The PDK used here is ASAP7 with modified .lib files: the timing, capacitance and power values were changed, while the .lef, .gds and wire RC files are unchanged. All results below are for the modified .lib, and differ from what the original PDK gives.

[src/rtl/fwd_pkg.sv]
// fwd_pkg: shared widths, select-code type and clog2 helper for the operand-forwarding stage.
package fwd_pkg;
    localparam int DATA_W_DEF = 32;
    localparam int ADDR_W_DEF = 5;
    localparam int NUM_SRC_DEF = 2;
    function automatic int clog2(input int n);
        int r = 0;
        while ((1 << r) < n) r++;
        return r;
    endfunction
    // Select codes: 0 = register file, i+1 = forwarding source i.
    localparam int SEL_W = clog2(NUM_SRC_DEF + 1);
    typedef logic [SEL_W-1:0] fwd_sel_t;
    localparam fwd_sel_t SEL_RF = '0;
endpackage

[src/rtl/fwd_if.sv]
// fwd_if: request/writer inputs and registered-operand outputs of the forwarding stage.
interface fwd_if #(
    parameter int DATA_W  = fwd_pkg::DATA_W_DEF,
    parameter int ADDR_W  = fwd_pkg::ADDR_W_DEF,
    parameter int NUM_SRC = fwd_pkg::NUM_SRC_DEF
);
    import fwd_pkg::*;
    logic                      in_valid;
    logic                      in_ready;
    logic [ADDR_W-1:0]         rs_addr;
    logic [ADDR_W-1:0]         rt_addr;
    logic [DATA_W-1:0]         rs_data;
    logic [DATA_W-1:0]         rt_data;
    logic [NUM_SRC-1:0]        wr_en;
    logic [NUM_SRC-1:0]        wr_pend;
    logic [NUM_SRC*ADDR_W-1:0] wr_addr;
    logic [NUM_SRC*DATA_W-1:0] wr_data;
    logic                      out_valid;
    logic                      out_ready;
    logic [DATA_W-1:0]         opA;
    logic [DATA_W-1:0]         opB;
    fwd_sel_t                  selA;
    fwd_sel_t                  selB;
    modport master (
        output in_valid, rs_addr, rt_addr, rs_data, rt_data, wr_en, wr_pend, wr_addr, wr_data, out_ready,
        input  in_ready, out_valid, opA, opB, selA, selB
    );
    modport slave (
        input  in_valid, rs_addr, rt_addr, rs_data, rt_data, wr_en, wr_pend, wr_addr, wr_data, out_ready,
        output in_ready, out_valid, opA, opB, selA, selB
    );
endinterface

[src/rtl/fwd_select.sv]
// fwd_select: combinational priority matcher for one operand; lowest-index matching writer wins.
module fwd_select
    import fwd_pkg::*;
#(
    parameter int DATA_W  = DATA_W_DEF,
    parameter int ADDR_W  = ADDR_W_DEF,
    parameter int NUM_SRC = NUM_SRC_DEF
) (
    input  logic [ADDR_W-1:0]         addr,
    input  logic [DATA_W-1:0]         rfData,
    input  logic [NUM_SRC-1:0]        wrEn,
    input  logic [NUM_SRC-1:0]        wrPend,
    input  logic [NUM_SRC*ADDR_W-1:0] wrAddr,
    input  logic [NUM_SRC*DATA_W-1:0] wrData,
    output fwd_sel_t                  sel,
    output logic [DATA_W-1:0]         data,
    output logic                      pend
);
    // Scan oldest to youngest so the youngest match overwrites; r0 is never forwarded.
    always_comb begin
        sel = SEL_RF;
        data = rfData;
        pend = 1'b0;
        for (int i = NUM_SRC - 1; i >= 0; i--) begin
            if (wrEn[i] && wrAddr[i*ADDR_W +: ADDR_W] == addr && addr != '0) begin
                sel = fwd_sel_t'(i + 1);
                data = wrData[i*DATA_W +: DATA_W];
                pend = wrPend[i];
            end
        end
    end
endmodule

[src/rtl/fwd_operand_stage.sv]
// fwd_operand_stage: forwards both ALU operands, stalls on load-use, registers them behind valid/ready.
// Optional FWD_STATS_EN adds saturating fwd_cnt / stall_cnt outputs.
module fwd_operand_stage
    import fwd_pkg::*;
#(
    parameter int DATA_W  = DATA_W_DEF,
    parameter int ADDR_W  = ADDR_W_DEF,
    parameter int NUM_SRC = NUM_SRC_DEF
) (
    input  logic        Clk,
    input  logic        Rst,
    fwd_if.slave        bus
`ifdef FWD_STATS_EN
    ,
    output logic [15:0] fwd_cnt,
    output logic [15:0] stall_cnt
`endif
);
    fwd_sel_t          nxtSelA, nxtSelB;
    logic [DATA_W-1:0] nxtA, nxtB;
    logic              pendA, pendB, hazard, capture;
    fwd_select #(.DATA_W(DATA_W), .ADDR_W(ADDR_W), .NUM_SRC(NUM_SRC)) selRs (
        .addr(bus.rs_addr), .rfData(bus.rs_data), .wrEn(bus.wr_en), .wrPend(bus.wr_pend),
        .wrAddr(bus.wr_addr), .wrData(bus.wr_data), .sel(nxtSelA), .data(nxtA), .pend(pendA)
    );
    fwd_select #(.DATA_W(DATA_W), .ADDR_W(ADDR_W), .NUM_SRC(NUM_SRC)) selRt (
        .addr(bus.rt_addr), .rfData(bus.rt_data), .wrEn(bus.wr_en), .wrPend(bus.wr_pend),
        .wrAddr(bus.wr_addr), .wrData(bus.wr_data), .sel(nxtSelB), .data(nxtB), .pend(pendB)
    );
    assign hazard = pendA || pendB;
    assign bus.in_ready = (!bus.out_valid || bus.out_ready) && !hazard;
    assign capture = bus.in_valid && bus.in_ready;
    always_ff @(posedge Clk or posedge Rst) begin
        if (Rst) begin
            bus.out_valid <= 1'b0;
            bus.opA <= '0;
            bus.opB <= '0;
            bus.selA <= SEL_RF;
            bus.selB <= SEL_RF;
        end else if (capture) begin
            bus.out_valid <= 1'b1;
            bus.opA <= nxtA;
            bus.opB <= nxtB;
            bus.selA <= nxtSelA;
            bus.selB <= nxtSelB;
        end else if (bus.out_ready) begin
            bus.out_valid <= 1'b0;
        end
    end
`ifdef FWD_STATS_EN
    logic [1:0]  fwdInc;
    logic [16:0] fwdSum;
    assign fwdInc = capture ? {1'b0, nxtSelA != SEL_RF} + {1'b0, nxtSelB != SEL_RF} : 2'd0;
    assign fwdSum = {1'b0, fwd_cnt} + {15'd0, fwdInc};
    always_ff @(posedge Clk or posedge Rst) begin
        if (Rst) begin
            fwd_cnt <= '0;
            stall_cnt <= '0;
        end else begin
            fwd_cnt <= fwdSum[16] ? 16'hFFFF : fwdSum[15:0];
            if (bus.in_valid && hazard && stall_cnt != 16'hFFFF) stall_cnt <= stall_cnt + 16'd1;
        end
    end
`endif
endmodule

[src/flat_wrapper.sv]
// flat-port wrapper written by rule: the top's interface ports become plain ports
module fwd_operand_stage_flat import fwd_pkg::*;
#(
    parameter int DATA_W  = DATA_W_DEF,
    parameter int ADDR_W  = ADDR_W_DEF,
    parameter int NUM_SRC = NUM_SRC_DEF
)
  (Clk, Rst, bus_in_valid, bus_rs_addr, bus_rt_addr, bus_rs_data, bus_rt_data, bus_wr_en, bus_wr_pend, bus_wr_addr, bus_wr_data, bus_out_ready, bus_in_ready, bus_out_valid, bus_opA, bus_opB, bus_selA, bus_selB);
  fwd_if #(.DATA_W(DATA_W), .ADDR_W(ADDR_W), .NUM_SRC(NUM_SRC)) bus_i ();
  input  logic Clk;
  input  logic Rst;
  input wire logic [$bits(bus_i.in_valid)-1:0] bus_in_valid;
  input wire logic [$bits(bus_i.rs_addr)-1:0] bus_rs_addr;
  input wire logic [$bits(bus_i.rt_addr)-1:0] bus_rt_addr;
  input wire logic [$bits(bus_i.rs_data)-1:0] bus_rs_data;
  input wire logic [$bits(bus_i.rt_data)-1:0] bus_rt_data;
  input wire logic [$bits(bus_i.wr_en)-1:0] bus_wr_en;
  input wire logic [$bits(bus_i.wr_pend)-1:0] bus_wr_pend;
  input wire logic [$bits(bus_i.wr_addr)-1:0] bus_wr_addr;
  input wire logic [$bits(bus_i.wr_data)-1:0] bus_wr_data;
  input wire logic [$bits(bus_i.out_ready)-1:0] bus_out_ready;
  output wire logic [$bits(bus_i.in_ready)-1:0] bus_in_ready;
  output wire logic [$bits(bus_i.out_valid)-1:0] bus_out_valid;
  output wire logic [$bits(bus_i.opA)-1:0] bus_opA;
  output wire logic [$bits(bus_i.opB)-1:0] bus_opB;
  output wire logic [$bits(bus_i.selA)-1:0] bus_selA;
  output wire logic [$bits(bus_i.selB)-1:0] bus_selB;
  assign bus_i.in_valid = bus_in_valid;
  assign bus_i.rs_addr = bus_rs_addr;
  assign bus_i.rt_addr = bus_rt_addr;
  assign bus_i.rs_data = bus_rs_data;
  assign bus_i.rt_data = bus_rt_data;
  assign bus_i.wr_en = bus_wr_en;
  assign bus_i.wr_pend = bus_wr_pend;
  assign bus_i.wr_addr = bus_wr_addr;
  assign bus_i.wr_data = bus_wr_data;
  assign bus_i.out_ready = bus_out_ready;
  assign bus_in_ready = bus_i.in_ready;
  assign bus_out_valid = bus_i.out_valid;
  assign bus_opA = bus_i.opA;
  assign bus_opB = bus_i.opB;
  assign bus_selA = bus_i.selA;
  assign bus_selB = bus_i.selB;
  fwd_operand_stage #(.DATA_W(DATA_W), .ADDR_W(ADDR_W), .NUM_SRC(NUM_SRC)) u_core (.Clk(Clk), .Rst(Rst), .bus(bus_i));
endmodule
[config.mk]
export PLATFORM = asap7
export DESIGN_NAME = fwd_operand_stage_flat
export DESIGN_NICKNAME = d
export VERILOG_FILES = /design/src/rtl/fwd_pkg.sv /design/src/rtl/fwd_if.sv /design/src/rtl/fwd_select.sv /design/src/rtl/fwd_operand_stage.sv /design/src/flat_wrapper.sv
export SDC_FILE = /design/constraint.sdc
export NUM_CORES = 1
export LEC_CHECK = 0
export BC_NLDM_LIB_FILES = /design/modified/asap7sc7p5t_AO_RVT_FF_nldm_211120.lib /design/modified/asap7sc7p5t_INVBUF_RVT_FF_nldm_220122.lib /design/modified/asap7sc7p5t_OA_RVT_FF_nldm_211120.lib /design/modified/asap7sc7p5t_SIMPLE_RVT_FF_nldm_211120.lib /design/modified/asap7sc7p5t_SEQ_RVT_FF_nldm_220123.lib
export BUFFER_PORTS_ARGS = -buffer_cell BUFx2_ASAP7_75t_R
export CAP_MARGIN = 25
export CORE_MARGIN = 1
export CORE_UTILIZATION = 50
export CORNER = BC
export CTS_BUF_LIST = BUFx2_ASAP7_75t_R BUFx4_ASAP7_75t_R BUFx8_ASAP7_75t_R
export DETAILED_ROUTE_END_ITERATION = 8
export PLACE_DENSITY = 0.84
export RECOVER_POWER = 50
export SKIP_LAST_GASP = 1
export SLEW_MARGIN = 20
export SYNTH_ARGS = -nofsm -noshare
export SYNTH_HDL_FRONTEND = slang
export SYNTH_HIERARCHICAL = 1
export SYNTH_MINIMUM_KEEP_SIZE = 0
export SYNTH_SLANG_ARGS = --single-unit
[constraint.sdc]
# times in ps, capacitances in fF
create_clock -name Clk -period 221 [get_ports Clk]
set_clock_uncertainty 5 [all_clocks]
set_input_delay 22.1 -clock Clk [delete_from_list [all_inputs] [get_ports Clk]]
set_output_delay 22.1 -clock Clk [all_outputs]
set_load 1 [all_outputs]
[asap7_excerpts/config.mk]
# Some lines of asap7/config.mk
# A value set with ?= is a default, which the design's own settings replace.
export DONT_USE_CELLS          = *x1p*_ASAP7* *xp*_ASAP7*
export DONT_USE_CELLS          += SDF* ICG*
export IO_PLACER_H             ?= M4
export IO_PLACER_V             ?= M5
export PLACE_DENSITY ?= 0.60
export MIN_ROUTING_LAYER       ?= M2
export MIN_CLK_ROUTING_LAYER   ?= M4
export MAX_ROUTING_LAYER       ?= M7
[asap7_excerpts/tech.lef]
# Some lines of asap7/lef/asap7_tech_1x_201209.lef
LAYER M1
  TYPE ROUTING ;
  DIRECTION VERTICAL ;
  PITCH 0.036 ;
  WIDTH 0.018 ;
END M1
LAYER M2
  TYPE ROUTING ;
  DIRECTION HORIZONTAL ;
  WIDTH 0.018 ;
  PITCH 0.045 0.036 ;
END M2
LAYER M3
  TYPE ROUTING ;
  DIRECTION VERTICAL ;
  PITCH 0.036 ;
  WIDTH 0.018 ;
END M3
LAYER M4
  TYPE ROUTING ;
  DIRECTION HORIZONTAL ;
  PITCH 0.048 ;
  WIDTH 0.024 ;
END M4
LAYER M5
  TYPE ROUTING ;
  DIRECTION VERTICAL ;
  PITCH 0.048 ;
  WIDTH 0.024 ;
END M5
LAYER M6
  TYPE ROUTING ;
  DIRECTION HORIZONTAL ;
  PITCH 0.064 ;
  WIDTH 0.032 ;
END M6
LAYER M7
  TYPE ROUTING ;
  DIRECTION VERTICAL ;
  PITCH 0.064 ;
  WIDTH 0.032 ;
  TYPE ROUTING ;
  DIRECTION VERTICAL ;
END M7
# Some lines of asap7/lef/asap7sc7p5t_28_R_1x_220121a.lef
SITE asap7sc7p5t
  CLASS CORE ;
  SIZE 0.054 BY 0.270 ;
END asap7sc7p5t
[asap7_excerpts/setRC.tcl]
# Some lines of asap7/setRC.tcl
# Resistance in kohm and capacitance in fF, per um of wire. Final timing uses extracted values instead.
set_layer_rc -layer M2 -resistance 4.62311E-02 -capacitance 1.84542E-01
set_layer_rc -layer M3 -resistance 3.63251E-02 -capacitance 1.53955E-01
set_layer_rc -layer M4 -resistance 2.03083E-02 -capacitance 1.89434E-01
set_layer_rc -layer M5 -resistance 1.93005E-02 -capacitance 1.71593E-01
set_layer_rc -layer M6 -resistance 1.18619E-02 -capacitance 1.76146E-01
set_layer_rc -layer M7 -resistance 1.25311E-02 -capacitance 1.47030E-01
set_wire_rc -signal -resistance 3.23151E-02 -capacitance 1.73323E-01
set_wire_rc -clock -resistance 5.13971E-02 -capacitance 1.44549E-01
[asap7_excerpts/modified/cells.lib]
/* modified .lib (not the original values) */
/* An excerpt, not the whole library; the values are the modified ones that the flow read. Cells:
   for some kinds of gate, the type with the most instances after synthesis (run 1). It also covers
   part of the worst setup path after synthesis (run 1). Delay tables are given for some arcs of
   that path, cut to the rows and columns near its slews and loads. Of an arc's conditions, only
   those that set its delay on the path are kept. Further tables are examples, with their first few
   index points only. All files have the units and conditions of the first. Other cells, attributes
   and tables are omitted. */
/* /design/modified/asap7sc7p5t_AO_RVT_FF_nldm_211120.lib (modified) */
library (asap7sc7p5t_AO_RVT_FF_nldm_211120) {
  delay_model : table_lookup;
  capacitive_load_unit (1,ff);
  leakage_power_unit : "1pW";
  time_unit : "1ps";
  voltage_unit : "1V";
  input_threshold_pct_fall : 50;
  input_threshold_pct_rise : 50;
  nom_voltage : 0.77;
  output_threshold_pct_fall : 50;
  output_threshold_pct_rise : 50;
  slew_lower_threshold_pct_fall : 10;
  slew_lower_threshold_pct_rise : 10;
  slew_upper_threshold_pct_fall : 90;
  slew_upper_threshold_pct_rise : 90;
  lu_table_template (delay_template_7x7_x1) {
    variable_1 : input_net_transition;
    variable_2 : total_output_net_capacitance;
  }
  power_lut_template (power_template_7x7_x1) {
    variable_1 : input_transition_time;
    variable_2 : total_output_net_capacitance;
  }
  cell (AO21x1_ASAP7_75t_R) {
    area : 0.08748;
    pin (Y) {
      direction : output;
      function : "(A1 * A2) + (B)";
      timing () {
        related_pin : "A2";
        timing_sense : positive_unate;
        timing_type : combinational;
        cell_rise (delay_template_7x7_x1) {
          index_1 ("5, 10");
          index_2 ("0.72, 1.44, 2.88");
          values ( \
            "9.41678, 11.1423, 14.2331", \
            "10.4675, 12.1906, 15.2846" \
          );
        }
      }
    }
    pin (A1) {
      direction : input;
      capacitance : 0.607608;
      rise_capacitance : 0.607608;
      fall_capacitance : 0.599365;
    }
    pin (A2) {
      direction : input;
      capacitance : 0.62149;
      rise_capacitance : 0.62149;
      fall_capacitance : 0.621321;
    }
    pin (B) {
      direction : input;
      capacitance : 0.621774;
      rise_capacitance : 0.614282;
      fall_capacitance : 0.621774;
    }
  }
  cell (AOI21x1_ASAP7_75t_R) {
    area : 0.11664;
    leakage_power () {
      value : 84.0243;
    }
    pin (Y) {
      direction : output;
      function : "(!A1 * !B) + (!A2 * !B)";
      internal_power () {
        related_pin : "B";
        when : "(!A1 * !A2)";
        rise_power (power_template_7x7_x1) {
          index_1 ("5, 10, 20");
          index_2 ("0.36, 0.72");
          values ( \
            "0.399504, 0.405386", \
            "0.392781, 0.396044", \
            "0.398002, 0.399169" \
          );
        }
      }
    }
    pin (A1) {
      direction : input;
      capacitance : 1.21499;
      rise_capacitance : 1.19881;
      fall_capacitance : 1.21499;
    }
    pin (A2) {
      direction : input;
      capacitance : 1.06797;
      rise_capacitance : 1.06706;
      fall_capacitance : 1.06797;
    }
    pin (B) {
      direction : input;
      capacitance : 1.21679;
      rise_capacitance : 1.21679;
      fall_capacitance : 1.21435;
    }
  }
}
/* /design/modified/asap7sc7p5t_INVBUF_RVT_FF_nldm_220122.lib (modified) */
library (asap7sc7p5t_INVBUF_RVT_FF_nldm_211120) {
  lu_table_template (delay_template_7x7_x1) {
    variable_1 : input_net_transition;
    variable_2 : total_output_net_capacitance;
  }
  cell (BUFx2_ASAP7_75t_R) {
    area : 0.0729;
    leakage_power () {
      value : 89.588;
    }
    pin (Y) {
      direction : output;
      function : "A";
    }
    pin (A) {
      direction : input;
      capacitance : 0.565501;
      rise_capacitance : 0.565501;
      fall_capacitance : 0.565172;
    }
  }
  cell (BUFx3_ASAP7_75t_R) {
    area : 0.08748;
    pin (Y) {
      direction : output;
      function : "A";
      timing () {
        related_pin : "A";
        timing_sense : positive_unate;
        timing_type : combinational;
        cell_fall (delay_template_7x7_x1) {
          index_1 ("5, 10, 20, 40");
          index_2 ("2.88, 5.76, 11.52");
          values ( \
            "12.6828, 15.1819, 19.5958", \
            "14.1687, 16.6616, 21.0772", \
            "17.0028, 19.5003, 23.9277", \
            "21.338, 23.9463, 28.4608" \
          );
        }
      }
    }
    pin (A) {
      direction : input;
      capacitance : 0.679643;
      rise_capacitance : 0.679499;
      fall_capacitance : 0.679643;
    }
  }
  cell (INVx1_ASAP7_75t_R) {
    area : 0.04374;
    leakage_power () {
      value : 39.4656;
    }
    pin (Y) {
      direction : output;
      function : "!A";
      timing () {
        related_pin : "A";
        timing_sense : negative_unate;
        timing_type : combinational;
        cell_rise (delay_template_7x7_x1) {
          index_1 ("5, 10, 20");
          index_2 ("0.72, 1.44");
          values ( \
            "3.39772, 4.68966", \
            "4.36463, 5.78979", \
            "5.73298, 7.62604" \
          );
        }
      }
    }
    pin (A) {
      direction : input;
      capacitance : 0.499113;
      rise_capacitance : 0.499085;
      fall_capacitance : 0.499113;
    }
  }
}
/* /design/modified/asap7sc7p5t_OA_RVT_FF_nldm_211120.lib (modified) */
library (asap7sc7p5t_OA_RVT_FF_nldm_211120) {
  lu_table_template (delay_template_7x7_x1) {
    variable_1 : input_net_transition;
    variable_2 : total_output_net_capacitance;
  }
  power_lut_template (power_template_7x7_x1) {
    variable_1 : input_transition_time;
    variable_2 : total_output_net_capacitance;
  }
  cell (OA31x2_ASAP7_75t_R) {
    area : 0.2187;
    leakage_power () {
      value : 106.927;
    }
    pin (Y) {
      direction : output;
      function : "(A1 * B1) + (A2 * B1) + (A3 * B1)";
      timing () {
        related_pin : "A1";
        timing_sense : positive_unate;
        timing_type : combinational;
        cell_rise (delay_template_7x7_x1) {
          index_1 ("5, 10");
          index_2 ("1.44, 2.88, 5.76");
          values ( \
            "19.1565, 21.6961, 25.9459", \
            "20.3617, 22.9104, 27.153" \
          );
        }
      }
      internal_power () {
        related_pin : "B1";
        when : "(!A1 * !A2 * A3)";
        rise_power (power_template_7x7_x1) {
          index_1 ("5, 10, 20");
          index_2 ("1.44, 2.88, 5.76");
          values ( \
            "0.293991, 0.303242, 0.31685", \
            "0.289159, 0.298254, 0.311889", \
            "0.285065, 0.291528, 0.306687" \
          );
        }
      }
    }
    pin (A1) {
      direction : input;
      capacitance : 0.69357;
      rise_capacitance : 0.680699;
      fall_capacitance : 0.69357;
    }
    pin (A2) {
      direction : input;
      capacitance : 0.696628;
      rise_capacitance : 0.68533;
      fall_capacitance : 0.696628;
    }
    pin (A3) {
      direction : input;
      capacitance : 0.82267;
      rise_capacitance : 0.82267;
      fall_capacitance : 0.821541;
    }
    pin (B1) {
      direction : input;
      capacitance : 0.394876;
      rise_capacitance : 0.394876;
      fall_capacitance : 0.389534;
    }
  }
}
/* /design/modified/asap7sc7p5t_SIMPLE_RVT_FF_nldm_211120.lib (modified) */
library (asap7sc7p5t_SIMPLE_RVT_FF_nldm_250407) {
  lu_table_template (delay_template_7x7) {
    variable_1 : input_net_transition;
    variable_2 : total_output_net_capacitance;
  }
  cell (AND2x2_ASAP7_75t_R) {
    area : 0.08748;
    pin (Y) {
      direction : output;
      function : "(A * B)";
      timing () {
        related_pin : "B";
        timing_sense : positive_unate;
        timing_type : combinational;
        cell_fall (delay_template_7x7) {
          index_1 ("5, 10, 20");
          index_2 ("1.44, 2.88, 5.76");
          values ( \
            "15.0438, 17.4664, 21.5924", \
            "16.8172, 19.2401, 23.3699", \
            "20.2712, 22.6775, 26.8255" \
          );
        }
      }
    }
    pin (A) {
      direction : input;
      capacitance : 0.542906;
      rise_capacitance : 0.542906;
      fall_capacitance : 0.532067;
    }
    pin (B) {
      direction : input;
      capacitance : 0.553931;
      rise_capacitance : 0.553093;
      fall_capacitance : 0.553931;
    }
  }
  cell (AND3x1_ASAP7_75t_R) {
    area : 0.08748;
    cell_leakage_power : 64.4823;
    leakage_power () {
      value : 64.4823;
    }
    pin (Y) {
      direction : output;
      function : "(A * B * C)";
      timing () {
        related_pin : "C";
        timing_sense : positive_unate;
        timing_type : combinational;
        cell_rise (delay_template_7x7) {
          index_1 ("20, 40, 80");
          index_2 ("0.72, 1.44");
          values ( \
            "20.5228, 23.3405", \
            "22.3881, 25.2845", \
            "25.2769, 28.2489" \
          );
        }
      }
    }
    pin (A) {
      direction : input;
      capacitance : 0.627189;
      rise_capacitance : 0.626325;
      fall_capacitance : 0.627189;
    }
    pin (B) {
      direction : input;
      capacitance : 0.587949;
      rise_capacitance : 0.587949;
      fall_capacitance : 0.577225;
    }
    pin (C) {
      direction : input;
      capacitance : 0.6196;
      rise_capacitance : 0.6196;
      fall_capacitance : 0.608139;
    }
  }
  cell (AND5x2_ASAP7_75t_R) {
    area : 0.2916;
    pin (Y) {
      direction : output;
      function : "(A * B * C * D * E)";
      timing () {
        related_pin : "E";
        timing_sense : positive_unate;
        timing_type : combinational;
        cell_rise (delay_template_7x7) {
          index_1 ("5, 10");
          index_2 ("5.76, 11.52, 23.04");
          values ( \
            "38.7723, 48.586, 66.0498", \
            "39.655, 49.4724, 66.925" \
          );
        }
      }
    }
    pin (A) {
      direction : input;
      capacitance : 1.04316;
      rise_capacitance : 1.03995;
      fall_capacitance : 1.04316;
    }
    pin (B) {
      direction : input;
      capacitance : 0.997056;
      rise_capacitance : 0.997056;
      fall_capacitance : 0.967286;
    }
    pin (C) {
      direction : input;
      capacitance : 1.02757;
      rise_capacitance : 1.02757;
      fall_capacitance : 0.997546;
    }
    pin (D) {
      direction : input;
      capacitance : 0.995606;
      rise_capacitance : 0.995606;
      fall_capacitance : 0.96216;
    }
    pin (E) {
      direction : input;
      capacitance : 0.984355;
      rise_capacitance : 0.984355;
      fall_capacitance : 0.950872;
    }
  }
  cell (NAND3x1_ASAP7_75t_R) {
    area : 0.16038;
    cell_leakage_power : 93.8802;
    leakage_power () {
      value : 93.8802;
    }
    pin (Y) {
      direction : output;
      function : "(!A) + (!B) + (!C)";
      timing () {
        related_pin : "A";
        timing_sense : negative_unate;
        timing_type : combinational;
        cell_rise (delay_template_7x7) {
          index_1 ("5, 10");
          index_2 ("0.72, 1.44, 2.88");
          values ( \
            "5.98887, 7.80086, 11.2278", \
            "7.33235, 9.10081, 12.5304" \
          );
        }
      }
    }
    pin (A) {
      direction : input;
      capacitance : 1.49171;
      rise_capacitance : 1.48708;
      fall_capacitance : 1.49171;
    }
    pin (B) {
      direction : input;
      capacitance : 1.45106;
      rise_capacitance : 1.45106;
      fall_capacitance : 1.40393;
    }
    pin (C) {
      direction : input;
      capacitance : 1.40008;
      rise_capacitance : 1.40008;
      fall_capacitance : 1.3479;
    }
  }
  cell (NOR2x2_ASAP7_75t_R) {
    area : 0.1458;
    cell_leakage_power : 71.5637;
    leakage_power () {
      value : 71.5637;
    }
    pin (Y) {
      direction : output;
      function : "(!A * !B)";
      timing () {
        related_pin : "A";
        timing_sense : negative_unate;
        timing_type : combinational;
        cell_fall (delay_template_7x7) {
          index_1 ("10, 20");
          index_2 ("5.76, 11.52");
          values ( \
            "10.0354, 15.0045", \
            "12.3282, 17.3342" \
          );
        }
      }
    }
    pin (A) {
      direction : input;
      capacitance : 2.02398;
      rise_capacitance : 1.95723;
      fall_capacitance : 2.02398;
    }
    pin (B) {
      direction : input;
      capacitance : 2.13752;
      rise_capacitance : 2.13752;
      fall_capacitance : 2.13347;
    }
  }
  cell (OR5x1_ASAP7_75t_R) {
    area : 0.11664;
    cell_leakage_power : 92.5678;
    leakage_power () {
      value : 92.5678;
    }
    pin (Y) {
      direction : output;
      function : "(A) + (B) + (C) + (D) + (E)";
      timing () {
        related_pin : "A";
        timing_sense : positive_unate;
        timing_type : combinational;
        cell_rise (delay_template_7x7) {
          index_1 ("5, 10, 20");
          index_2 ("0.72, 1.44");
          values ( \
            "8.74138, 10.3032", \
            "9.84905, 11.4106", \
            "11.6813, 13.2597" \
          );
        }
      }
    }
    pin (A) {
      direction : input;
      capacitance : 0.487912;
      rise_capacitance : 0.487912;
      fall_capacitance : 0.486275;
    }
    pin (B) {
      direction : input;
      capacitance : 0.449331;
      rise_capacitance : 0.439532;
      fall_capacitance : 0.449331;
    }
    pin (C) {
      direction : input;
      capacitance : 0.447608;
      rise_capacitance : 0.437333;
      fall_capacitance : 0.447608;
    }
    pin (D) {
      direction : input;
      capacitance : 0.447957;
      rise_capacitance : 0.436884;
      fall_capacitance : 0.447957;
    }
    pin (E) {
      direction : input;
      capacitance : 0.483018;
      rise_capacitance : 0.47124;
      fall_capacitance : 0.483018;
    }
  }
  cell (TIEHIx1_ASAP7_75t_R) {
    area : 0.04374;
    cell_leakage_power : 1.05511;
    leakage_power () {
      value : 1.05511;
    }
    pin (H) {
      direction : output;
      function : "1";
    }
  }
  cell (XNOR2x1_ASAP7_75t_R) {
    area : 0.17496;
    pin (Y) {
      direction : output;
      function : "(A * B) + (!A * !B)";
      timing () {
        related_pin : "B";
        timing_sense : positive_unate;
        timing_type : combinational;
        when : "A";
        cell_rise (delay_template_7x7) {
          index_1 ("5, 10");
          index_2 ("0.72, 1.44, 2.88");
          values ( \
            "10.5984, 11.6685, 13.4851", \
            "11.2832, 12.3499, 14.1694" \
          );
        }
      }
    }
    pin (A) {
      direction : input;
      capacitance : 1.32816;
      rise_capacitance : 1.2929;
      fall_capacitance : 1.32816;
    }
    pin (B) {
      direction : input;
      capacitance : 1.3424;
      rise_capacitance : 1.33111;
      fall_capacitance : 1.3424;
    }
  }
  cell (XNOR2x2_ASAP7_75t_R) {
    area : 0.16038;
    cell_leakage_power : 213.024;
    leakage_power () {
      value : 213.024;
    }
    pin (Y) {
      direction : output;
      function : "(A * B) + (!A * !B)";
    }
    pin (A) {
      direction : input;
      capacitance : 0.85497;
      rise_capacitance : 0.849906;
      fall_capacitance : 0.85497;
    }
    pin (B) {
      direction : input;
      capacitance : 0.801329;
      rise_capacitance : 0.801329;
      fall_capacitance : 0.725391;
    }
  }
}
/* /design/modified/asap7sc7p5t_SEQ_RVT_FF_nldm_220123.lib (modified) */
library (asap7sc7p5t_SEQ_RVT_FF_nldm_220123) {
  lu_table_template (delay_template_7x7) {
    variable_1 : input_net_transition;
    variable_2 : total_output_net_capacitance;
  }
  power_lut_template (passive_power_template_7x1) {
    variable_1 : input_transition_time;
  }
  cell (DFFASRHQNx1_ASAP7_75t_R) {
    area : 0.37908;
    leakage_power () {
      value : 158.257;
    }
    pin (QN) {
      direction : output;
      function : "IQN";
      timing () {
        related_pin : "CLK";
        timing_sense : non_unate;
        timing_type : rising_edge;
        cell_rise (delay_template_7x7) {
          index_1 ("5, 10, 20");
          index_2 ("0.72, 1.44, 2.88");
          values ( \
            "38.4217, 42.0948, 48.1576", \
            "39.9974, 43.681, 49.7467", \
            "42.8135, 46.4976, 52.5627" \
          );
        }
      }
    }
    pin (CLK) {
      direction : input;
      capacitance : 0.367301;
      rise_capacitance : 0.367301;
      fall_capacitance : 0.367159;
      internal_power () {
        when : "(!D * !RESETN * !SETN * !QN)";
        rise_power (passive_power_template_7x1) {
          index_1 ("5, 10");
          values ( \
            "0.24753, 0.243948" \
          );
        }
      }
    }
    pin (D) {
      direction : input;
      capacitance : 0.455103;
      rise_capacitance : 0.455103;
      fall_capacitance : 0.452973;
    }
    pin (RESETN) {
      direction : input;
      capacitance : 0.586124;
      rise_capacitance : 0.586124;
      fall_capacitance : 0.584221;
    }
    pin (SETN) {
      direction : input;
      capacitance : 0.850056;
      rise_capacitance : 0.84834;
      fall_capacitance : 0.850056;
    }
    ff (IQN,IQNN) {
      clear : "!SETN";
      clocked_on : "CLK";
      next_state : "!D";
      preset : "!RESETN";
    }
  }
}
(results with the modified .lib)
* Word-level counts from Yosys, hierarchy flattened *
Cells that the tools add are included.

cells by class
  equal/unequal tests = 4
  multiplexer cells = 14
  reductions and logical operators = 17

operators by type and width
  operator             number
  2-to-1 mux 32 bit    4
  equality test 5 bit  4
  logical AND 1 bit    10
  nonzero test 5 bit   2
  2-to-1 mux 2 bit     4
  2-to-1 mux 1 bit     6
  logical NOT 1 bit    2
  logical OR 1 bit     2
  nonzero test 2 bit   1

word-level totals
  flip-flop bits (word level) = 69
  bits of input ports = 156
  output and inout port bits = 70
  logic and storage cells = 40

* Longest topological paths before layout *
Gate-level depths: netlist (run 1).

  word-level depth = 10
  mapped depth = 10
  depth with buffers taken out = 8

* Hierarchy *
Netlist (run 1), hierarchy kept.

by module, submodules not included
  module             instances  cells an instance  area each (sq um)  seq. area each (sq um)
  fwd_select         2          238                26.988             0.000
  fwd_operand_stage  1          378                50.199             26.157

* Worst setup path before layout (run 1) *
Ideal clock, no wire load.

  kind = input -> output
  from = input bus_wr_addr[9]
  to = output bus_in_ready
  arrival time = 185.0 ps
  data required time = 193.9 ps
  slack = 8.9 ps
  stages = 9
  path buffers = 3
  cell sequence = XNOR2x1 > AND5x2 > BUFx2 > AND3x1 > AO21x1 > NOR2x2 > BUFx3 > BUFx3 > AND2x2

between the ends
  word-level cells in the longest chain between the ends = 8
  elaborated cells on any way between the ends = 13
  those cells by class = eq/ne: 2; mux: 4; reduce/logical: 7

RTL lines
  what                             line                     RTL
  start, declared                  flat_wrapper.sv:19       input wire logic [$bits(bus_i.wr_addr)-1:0] bus_wr_addr;
  equality test 5 bit              fwd_select.sv:25         if (wrEn[i] && wrAddr[i*ADDR_W +: ADDR_W] == addr && addr != '0) begin
  logical AND 1 bit (2 in series)  fwd_select.sv:25
  2-to-1 mux 1 bit (2 in series)   fwd_select.sv:25
  via u_core.pendA                 fwd_operand_stage.sv:21  logic pendA, pendB, hazard, capture;
  logical OR 1 bit                 fwd_operand_stage.sv:30  assign hazard = pendA || pendB;
  logical NOT 1 bit                fwd_operand_stage.sv:31  assign bus.in_ready = (!bus.out_valid || bus.out_ready) && !hazard;
  logical AND 1 bit                fwd_operand_stage.sv:31
  end, declared                    flat_wrapper.sv:22       output wire logic [$bits(bus_i.in_ready)-1:0] bus_in_ready;

The timed path passes the listed nets, and every way through them passes these cells.

* Worst setup path in the final report (run 1) *
  from = input bus_rt_addr[0]
  to = output bus_in_ready

between the ends
  word-level cells in the longest chain between the ends = 8
  elaborated cells on any way between the ends = 12
  those cells by class = eq/ne: 2; mux: 2; reduce/logical: 8

RTL lines
  what                             line                     RTL
  start, declared                  flat_wrapper.sv:14       input wire logic [$bits(bus_i.rt_addr)-1:0] bus_rt_addr;
  equality test 5 bit              fwd_select.sv:25
  logical AND 1 bit (2 in series)  fwd_select.sv:25
  2-to-1 mux 1 bit                 fwd_select.sv:25
  2-to-1 mux 1 bit *               fwd_select.sv:25
  via u_core.pendB                 fwd_operand_stage.sv:21
  logical OR 1 bit *               fwd_operand_stage.sv:30
  logical NOT 1 bit *              fwd_operand_stage.sv:31
  logical AND 1 bit *              fwd_operand_stage.sv:31

The timed path passes the listed nets; every way through them passes the cells marked *.

* Use of the excerpt's cells after synthesis (run 1) *
cells by type
  cell type         number  total area (sq um)
  INVx1             264     11.547
  AOI21x1           132     15.396
  AND3x1            70      6.124
  DFFASRHQNx1       69      26.157
  OA31x2            62      13.559
  NAND3x1           62      9.944
  BUFx2             44      3.208
  BUFx3             16      1.400
  XNOR2x2           14      2.245
  XNOR2x1           6       1.050
  AND2x2            5       0.437
  AND5x2            4       1.166
  OR5x1             2       0.233
  AO21x1            2       0.175
  NOR2x2            1       0.146
  TIEHIx1           1       0.044
  other types (10)  100     11.343
  total             854     104.174

* Worst setup path after synthesis (run 1), arc by arc *
Ideal clock, no wire load.

start of the path
  kind = input -> output
  arrival at the input port = 22.1 ps

arcs
  cell type  timing arc  edge in and out  input transition (ps)  fanout  output load (fF)  cell delay (ps)
  XNOR2x1    B -> Y      rise -> rise     0.0                    1       0.98              10.3
  AND5x2     E -> Y      rise -> rise     8.2                    3       2.44              33.7
  BUFx2      A -> Y      rise -> rise     16.3                   10      7.09              22.3
  AND3x1     C -> Y      rise -> rise     22.1                   1       0.62              20.3
  AO21x1     A2 -> Y     rise -> rise     9.5                    1       1.96              13.2
  NOR2x2     A -> Y      rise -> fall     11.3                   7       6.15              10.7
  BUFx3      A -> Y      fall -> fall     14.7                   10      6.02              18.2
  BUFx3      A -> Y      fall -> fall     12.2                   10      5.89              17.4
  AND2x2     B -> Y      fall -> fall     12.0                   1       1.00              16.8

at the end point
  arrival time = 185.0 ps
  data required time = 193.9 ps
  slack = 8.9 ps

(results with the modified .lib)
==> out/results.tsv, run 1 <==
metric	value	unit
gp weighted congestion	0.570	
RSZ-0062 raised after global routing	no	
largest net degree at the start of global routing	66	
cell breakdown of the critical path	BUFx2 -> XNOR2x2 -> AND5x2 -> AND3x1 -> AO21x1 -> NOR2x2 -> BUFx6f -> AND2x2 -> BUFx2	
Clock Tree Root	BUFx4	
global route total overflow	0	
Logic pwr share	47.1	%
Async SR Flop Fraction	100	%
final hold violations	0	
die span in y	16.4	um
core footprint	206	sq um
WS Path Type	input pin to output pin	
Multi-input gate area	58.7	sq um
H-tree depth	3	
worst vdd ir	3.09	mV
Layout area overhead	19.1	%
synth warn	35	
Tot GR Track Use	11.6	%
vias in the first global route	7923	
CP Launch Type	input pin	
post-CTS sizing	0	
syn avg cell area	0.122	sq um
crit path DAT	189	ps
Sink Count	69	
leakage power	60.5	nW
post-synthesis register bit count	69	
top post-synthesis cells by area	DFFASRHQNx1 25%, AOI21x1 15%, OA31x2 13%	
P_sw	552	uW
Routed Antenna Nets	0	
vias per cell	6.84	
first-pass GRT wire length	3.98	mm
Core Util, Final	60.4	%
Synth Instances	854	
TNS Setup	0	ps
Worst Hold Class	input pin to register	
CP bufs+invs	3	
slowest cell on the critical path	AND5x2	
Yosys top cell by area	DFFASRHQNx1	
worst skew pair latency	41	ps
fin nets	1264	
status	finished, final reports clean	
# setup viols final	0	
part of the power in registers	35.0	%
top-level I/O count	226	
Final HPWL DP	2.05	mm
Clock Path Buffers	2	
drt total wl	2.57	mm
DR WL/cell	2.11	um
Pint	764	uW
CTS tree	built	
Die X	16.4	um
area post-placement	123	sq um
DRT iter0 DRCs	142	
synth unique cells	26	
most common cell after layout, fill and taps aside	INVx1	
Slew @ Worst Pin	113	ps
crit path time final	216	ps
P per Cell Area	10600	nW/um^2
Worst EP required	194	ps
Most used DFF post-synth	DFFASRHQNx1	
drt drc	0	
Net Sw Frac	42.0	%
FF+latch area	26.2	sq um
Largest delay share family, worst path	simple AND/OR/NAND/NOR gates	
Antenna Cells	0	
critical-path maximum fanout	23	
most frequent cells in the layout	265 x INVx1, 228 x BUFx2, 132 x AOI21x1, 70 x AND3x1	
Clk pin slew, worst setup/hold paths	14	ps
Inserted Clock Buffers	9	
share of cells above drive strength 1	32.8	%
Final Cell Area	124	sq um
row count	53	
crit-path max cell delay	38	ps
die area	270	sq um
Starting Density	50.7	%
max cap viols	0	
Final WS setup	4.59	ps
number of detailed-routing iterations run before antenna repair	4	
fillers	1086	
final period utilization	97.9	%
Place WS	7.90	ps
DR vias	8342	
slew margin rel.	64.7	%
Setup crit end kind	output pin	
Final Max Tran Viols	0	
share of the synthesized area in the top cell type	25.1	%
area of the mapped netlist	104	sq um
crit-path most repeated cell	BUFx2	
flop-to-flop setup slack	58	ps
clock share of power	17.8	%
post-synthesis sequential area ratio	25.1	%
fmax	4.62	GHz
IO Port Bufs	225	
hold_ws	5.47	ps
-- cell type report --
cell class	instances	area share [%]
Multi-Input combinational cell	437	47.3
Sequential cell	69	21.1
Timing Repair Buffer	256	16.1
Inverter	266	9.42
Tap cell	106	2.49
Tie cell	69	2.43
Clock buffer	11	0.904
Clock inverter	5	0.247
-- cell families (layout without fill, tap and decap cells) --
logic type	count (synthesis)	after routing	share of synthesized area [%]
xor gates and xnor gates	20	20	3.16
other	1	69	0.0420
DFF	69	69	25.1
buffers and inverters	347	538	18.5
AOI/OAI and AO/OA	200	200	28.5
and+or+nand+nor	217	217	24.7
-- power by group through the flow --
stage          Sequential, mW  Combinational [mW]  Clock (mW)
2_1_floorplan           0.455               0.454           0
3_3_place_gp            0.468               0.613           0
3_5_place_dp            0.469               0.621           0
4_1_cts                 0.462               0.622       0.234
5_1_grt                 0.467               0.653       0.246
6_report                0.461               0.621       0.235
-- sequential cells by signal, summed over array words and instances (netlist names) --
register and cells:
u_core/bus.selB 2, u_core/bus.opA 32, u_core/bus.opB 32, u_core/bus.selA 2, u_core/bus.out_valid 1
-- cell usage after synthesis, types with 5 or more instances --
cell / instances
DFFASRHQNx1: 69
BUFx3: 16
NAND3x1: 62
XNOR2x1: 6
XNOR2x2: 14
AND3x1: 70
AND4x1: 68
BUFx2: 44
BUFx6f: 17
OA31x2: 62
INVx1: 264
AND2x2: 5
AOI21x1: 132
-- worst register-to-register path, stage by stage (launching register included) --
cell,delay [ps]
DFFASRHQNx1,44
OR2x2,22
BUFx3,33
AND4x1,36
AOI21x1,7
-- metal layers --
layer,track usage (%),routed length [um],vias to the layer above
M7,0,0,-
M6,0,0,0
M5,5.09,194,0
M4,3.29,270,162
M3,22.8,1210,610
M2,25.7,893,4369
M1,-,-,3201
-- final timing paths --
check                                startpoint                 end  cells past startpoint
setup / recovery                 bus_rt_addr[0]        bus_in_ready                      9
hold / removal                     bus_in_valid  u_core/bus.opB[22]                      3
setup reg to reg           u_core/bus.out_valid  u_core/bus.opA[14]                      4
hold reg to reg               u_core/bus.opA[0]   u_core/bus.opA[0]                      1
max in group asynchronous                   Rst  u_core/bus.opB[10]                      5
min in group asynchronous                   Rst  u_core/bus.opA[28]                      4
-- metrics by stage --
step | cells | power, mW
floorplan | 922 | 0.908
global placement | 1201 | 1.08
detailed placement | 1201 | 1.09
CTS | 1219 | 1.32
global route | 1219 | 1.37
finish | 1219 | 1.32
-- what timing repair did --
action / 4_1_cts / 5_1_grt
hold buffers: 2 / 0
hold endpoints to repair: 24 / 0
setup buffers: 0 / 0
No activity file was read; power rests on OpenSTA's default activity.
==> run 2, diff against run 1 <==
--- a/config.mk
+++ b/config.mk
@@ -8,12 +8,14 @@
 export BC_NLDM_LIB_FILES = /design/modified/asap7sc7p5t_AO_RVT_FF_nldm_211120.lib /design/modified/asap7sc7p5t_INVBUF_RVT_FF_nldm_220122.lib /design/modified/asap7sc7p5t_OA_RVT_FF_nldm_211120.lib /design/modified/asap7sc7p5t_SIMPLE_RVT_FF_nldm_211120.lib /design/modified/asap7sc7p5t_SEQ_RVT_FF_nldm_220123.lib
 export BUFFER_PORTS_ARGS = -buffer_cell BUFx2_ASAP7_75t_R
 export CAP_MARGIN = 25
+export CELL_PAD_IN_SITES_DETAIL_PLACEMENT = 0
+export CELL_PAD_IN_SITES_GLOBAL_PLACEMENT = 1
 export CORE_MARGIN = 1
-export CORE_UTILIZATION = 50
+export CORE_UTILIZATION = 42
 export CORNER = BC
-export CTS_BUF_LIST = BUFx2_ASAP7_75t_R BUFx4_ASAP7_75t_R BUFx8_ASAP7_75t_R
+export CTS_BUF_LIST = BUFx16f_ASAP7_75t_R
 export DETAILED_ROUTE_END_ITERATION = 8
-export PLACE_DENSITY = 0.84
+export PLACE_DENSITY = 0.91
 export RECOVER_POWER = 50
 export SKIP_LAST_GASP = 1
 export SLEW_MARGIN = 20
(results with the modified .lib)
==> out/results.tsv, run 2 (same netlist as run 1, synthesis figures left out) <==
metric	value	unit	change
status	finished with violations		
failing checks	hold timing		
hold_buf cts	0		-2
fin nets	1266		+0.16%
Routed Antenna Nets	0		unchanged
final period utilization	93.7	%	-4.3 points
Clock Path Buffers	2		unchanged
Worst Hold Class	input pin to asynchronous set/reset pin		
vias per cell	6.62		-3.2%
row count	58		+9.4%
post-CTS sizing	0		unchanged
# setup viols final	0		unchanged
TNS Setup	0	ps	unchanged
Final Max Tran Viols	0		unchanged
crit path DAT	180	ps	-9 ps
H-tree depth	3		unchanged
DR vias	8153		-2.3%
worst skew pair latency	33	ps	-8 ps
setup bufs post-CTS	0		unchanged
Worst EP required	194	ps	about the same
DR WL/cell	2.15	um	+1.8%
Inserted Clock Buffers	9		unchanged
IO Port Bufs	225		unchanged
drt total wl	2.64	mm	+2.8%
most common cell after layout, fill and taps aside	INVx1		
hold_ws	-2.03	ps	-7.51 ps
Tot GR Track Use	10.2	%	-1.4 points
Starting Density	42.3	%	-8.3 points
slew margin rel.	68.6	%	+3.9 points
RSZ-0062 raised after global routing	no		
die area	315	sq um	+17%
CP Launch Type	input pin		
number of detailed-routing iterations run before antenna repair	4		unchanged
P per Cell Area	12600	nW/um^2	+19%
CTS tree	built		
die span in y	17.7	um	+8.0%
top-level I/O count	226		unchanged
biggest regs	u_core/bus.opA (32), u_core/bus.opB (32)		
max cap viols	0		unchanged
Clock Tree Root	BUFx16f		
critical-path maximum fanout	14		-39%
Sink Count	69		unchanged
largest net degree at the start of global routing	43		-35%
WS Path Type	input pin to output pin		
drt drc	0		unchanged
worst vdd ir	7.71	mV	+150%
most frequent cells in the layout	264 x INVx1, 226 x BUFx2, 132 x AOI21x1, 70 x AND3x1		
global route total overflow	0		unchanged
Clk pin slew, worst setup/hold paths	8	ps	-5 ps
core footprint	246	sq um	+20%
post-route insts no fill	1231		+0.98%
Die X	17.7	um	+8.0%
crit path time final	207	ps	-9.42 ps
Antenna Cells	0		unchanged
Setup crit end kind	output pin		
share of cells above drive strength 1	33.0	%	+0.21 points
first-pass GRT wire length	4.16	mm	+4.6%
Place WS	1.33	ps	-6.58 ps
DRT iter0 DRCs	115		-19%
cell count after placement	1215		+1.2%
final hold violations	6		+6
fmax	4.83	GHz	+4.5%
gp weighted congestion	0.561		-1.6%
Layout area overhead	22.8	%	
vias in the first global route	7998		+0.95%
Final WS setup	14.0	ps	+9.42 ps
Slew @ Worst Pin	101	ps	-12.6 ps
leakage power	64.9	nW	+7.3%
Final HPWL DP	2.08	mm	+1.2%
## run 2: per-layer routing
| layer | track usage, % | wire length, um |
|---|---|---|
| M2 | 23.6 | 999 |
| M3 | 19.7 | 1240 |
| M4 | 2.86 | 236 |
| M5 | 4.08 | 166 |
| M6 | 0 | 0 |
| M7 | 0 | 0 |
## run 2: report_power, final
part	total, mW	switching, mW	internal (mW)
clock network	0.515	0.204	0.310
logic	0.629	0.341	0.288
registers	0.468	0.0720	0.396
## run 2: final cells by class
cell class,count,area (sq um)
timing repair buffer,258,21.3
clock inverter,6,0.510
multi-input combinational,437,58.7
tie,69,3.02
sequential,69,26.2
tap,116,3.38
clock buffer,10,3.21
inverter,266,11.7
fill,1365,118
## run 2: worst paths after layout
| path | startpoint | end | slack (ps) | depth (start not counted) |
|---|---|---|---|---|
| setup / recovery | bus_rt_addr[3] | bus_in_ready | 14 | 8 |
| hold / removal | Rst | u_core/bus.opA[13] | -2 | 2 |
| setup reg to reg | u_core/bus.out_valid | u_core/bus.opB[12] | 52 | 4 |
| hold reg to reg | u_core/bus.opA[27] | u_core/bus.opA[27] | 32 | 1 |
| max in group asynchronous | Rst | u_core/bus.opB[22] | 127 | 3 |
| min in group Clk | bus_out_ready | u_core/bus.out_valid | 18 | 3 |
## run 2: stage by stage
stage | total power, mW | util, % | instance area (sq um)
2_1_floorplan | 0.908 | - | 107
3_3_place_gp | 1.10 | 50.5 | 124
3_5_place_dp | 1.11 | 50.5 | 124
4_1_cts | 1.62 | 52.0 | 128
5_1_grt | 1.67 | 52.0 | 128
6_report | 1.61 | 52.0 | 128
## run 2: worst max-delay path: stages
cell and delay (ps):
BUFx2 12, XNOR2x2 16, AND5x2 38, AND3x1 21, AO21x1 12, NOR2x2 16, AND2x2 25, BUFx2 13
==> run 3, diff against run 2 <==
--- a/config.mk
+++ b/config.mk
@@ -15,7 +15,7 @@
 export CORNER = BC
 export CTS_BUF_LIST = BUFx16f_ASAP7_75t_R
 export DETAILED_ROUTE_END_ITERATION = 8
-export PLACE_DENSITY = 0.91
+export PLACE_DENSITY_LB_ADDON = 0.1
 export RECOVER_POWER = 50
 export SKIP_LAST_GASP = 1
 export SLEW_MARGIN = 20
(results with the modified .lib)
==> out/results.tsv, run 3 (same netlist as run 1, synthesis figures left out) <==
metric	value	unit	change
Antenna Cells	0		unchanged
CP Launch Type	input pin		
crit-path max cell delay	40	ps	+2 ps
global route total overflow	0		unchanged
fin nets	1262		-0.32%
die span in y	17.7	um	unchanged
Sink Count	69		unchanged
IO Port Bufs	225		unchanged
share of cells above drive strength 1	32.6	%	-0.39 points
core footprint	246	sq um	unchanged
fillers	1446		+5.9%
M2 usage in global routing	25.0	%	+1.4 points
Tot Pwr	1.55	mW	-3.5%
drt drc	0		unchanged
cell breakdown of the critical path	BUFx2 -> XNOR2x2 -> AND5x2 -> AND3x1 -> AO21x1 -> NOR2x2 -> AND2x2 -> BUFx2		
final hold violations	0		-6
top-level I/O count	226		unchanged
TNS Setup	0	ps	unchanged
Net Sw Frac	38.4	%	+0.10 points
slew margin rel.	63.1	%	-5.5 points
number of detailed-routing iterations run before antenna repair	5		+1
P_sw	597	uW	-3.3%
largest net degree at the start of global routing	66		+53%
Clock Path Buffers	2		unchanged
first-pass GRT wire length	4.19	mm	+0.60%
status	finished, final reports clean		
Setup crit end kind	output pin		
Clock Tree Root	BUFx16f		
Multi-input gate area	58.7	sq um	unchanged
gp weighted congestion	0.546		-2.8%
Final Cell Area	127	sq um	-0.76%
crit path DAT	171	ps	-8 ps
Routed Antenna Nets	0		unchanged
final period utilization	89.8	%	-3.8 points
Final WS setup	22.5	ps	+8.45 ps
setup bufs post-CTS	0		unchanged
fmax	5.04	GHz	+4.3%
most frequent cells in the layout	265 x INVx1, 227 x BUFx2, 132 x AOI21x1, 70 x AND3x1		
most common cell after layout, fill and taps aside	INVx1		
Starting Density	42.3	%	unchanged
Worst Hold Class	input pin to asynchronous set/reset pin		
DRT iter0 DRCs	112		-2.6%
RSZ-0062 raised after global routing	no		
row count	58		unchanged
Final Max Tran Viols	0		unchanged
hold_buf cts	0		unchanged
H-tree depth	3		unchanged
die area	315	sq um	unchanged
leakage power	63.7	nW	-1.8%
CTS tree	built		
Layout area overhead	21.9	%	
DR vias	8231		+0.96%
P per Cell Area	12200	nW/um^2	-2.8%
Final HPWL DP	2.06	mm	-0.74%
vias per cell	6.71		+1.4%
slowest cell on the critical path	AND5x2		
WS Path Type	input pin to output pin		
M4 GRT Util	3.25	%	+0.39 points
Die X	17.7	um	unchanged
Slew @ Worst Pin	118	ps	+17.7 ps
crit-path most repeated cell	BUFx2		
Logic pwr share	40.5	%	+1.5 points
critical-path maximum fanout	7		-7
worst skew pair latency	34	ps	about the same
Place WS	4.72	ps	+3.39 ps
Pint	957	uW	-3.7%
clock share of power	29.8	%	-2.1 points
Clk pin slew, worst setup/hold paths	7	ps	about the same
Worst EP required	194	ps	about the same
worst vdd ir	5.65	mV	-27%
post-CTS sizing	0		unchanged
# setup viols final	0		unchanged
gr busiest metal	M2		
Tot GR Track Use	10.3	%	+0.087 points
crit path time final	199	ps	-8.45 ps
FF+latch area	26.2	sq um	unchanged
biggest regs	u_core/bus.opA (32), u_core/bus.opB (32)		
part of the power in registers	29.7	%	+0.7 points
Inserted Clock Buffers	9		unchanged
area post-placement	124	sq um	-0.42%
vias in the first global route	7812		-2.3%
DR WL/cell	2.20	um	+2.8%
max cap viols	0		unchanged
drt total wl	2.70	mm	+2.3%
Global Route M3 Usage	19.3	%	-0.44 points
run 3: cell types whose count changed in the layout (fill, tap and decap cells not counted), sizes merged:
cell  delta
BUF      -5
run 3: layer usage:
metal  part of all wire [%]  wire length, um
M6                        0                0
M4                      9.1              247
M7                        0                0
M5                      4.0              107
M3                       46             1230
M2                       41             1120
run 3: metrics by stage:
stage / std cells / hold slack, ps / util [%]
finish: 1226 / 1.58 / 51.6
global route: 1226 / 4.59 / 51.6
CTS: 1226 / 2.50 / 51.6
detailed placement: 1211 / 32.0 / 50.3
global placement: 1211 / 32.1 / 50.3
floorplan: 922 / 30.8 / -
run 3: path summary, 6_finish.rpt:
check / startpoint / end / slack [ps] / depth (start not counted)
max in group asynchronous: Rst / u_core/bus.opB[19] / 133 / 3
min reg2reg: u_core/bus.opA[25] / u_core/bus.opA[25] / 32 / 1
min: Rst / u_core/bus.opB[15] / 2 / 2
max: bus_rt_addr[3] / bus_in_ready / 22 / 8
min in group Clk: bus_out_ready / u_core/bus.out_valid / 16 / 3
max reg2reg: u_core/bus.out_valid / u_core/bus.opA[13] / 55 / 4
run 3: final cells by class:
cell class	count	share of cell area (%)
inverter	266	9.21
clock inverter	6	0.310
sequential	69	20.6
tap	116	2.66
tie	69	2.38
multi-input combinational	437	46.3
timing repair buffer	254	16.3
clock buffer	9	2.27
run 3: worst max-delay path, delay by kind of cell:
kind | cells | cell delay [ps]
buffers and inverters | 2 | 25
XOR/XNOR | 1 | 16
AND/OR/NAND/NOR | 4 | 93
AO/OA/AOI/OAI | 1 | 12
run 3: power by group through the flow:
stage	sequential (mW)	combinational, mW	clock [mW]
final	0.461	0.630	0.463
after global routing	0.467	0.666	0.481
after CTS	0.462	0.636	0.466
after detailed placement	0.466	0.636	0
after global placement	0.465	0.634	0
after floorplan	0.455	0.454	0
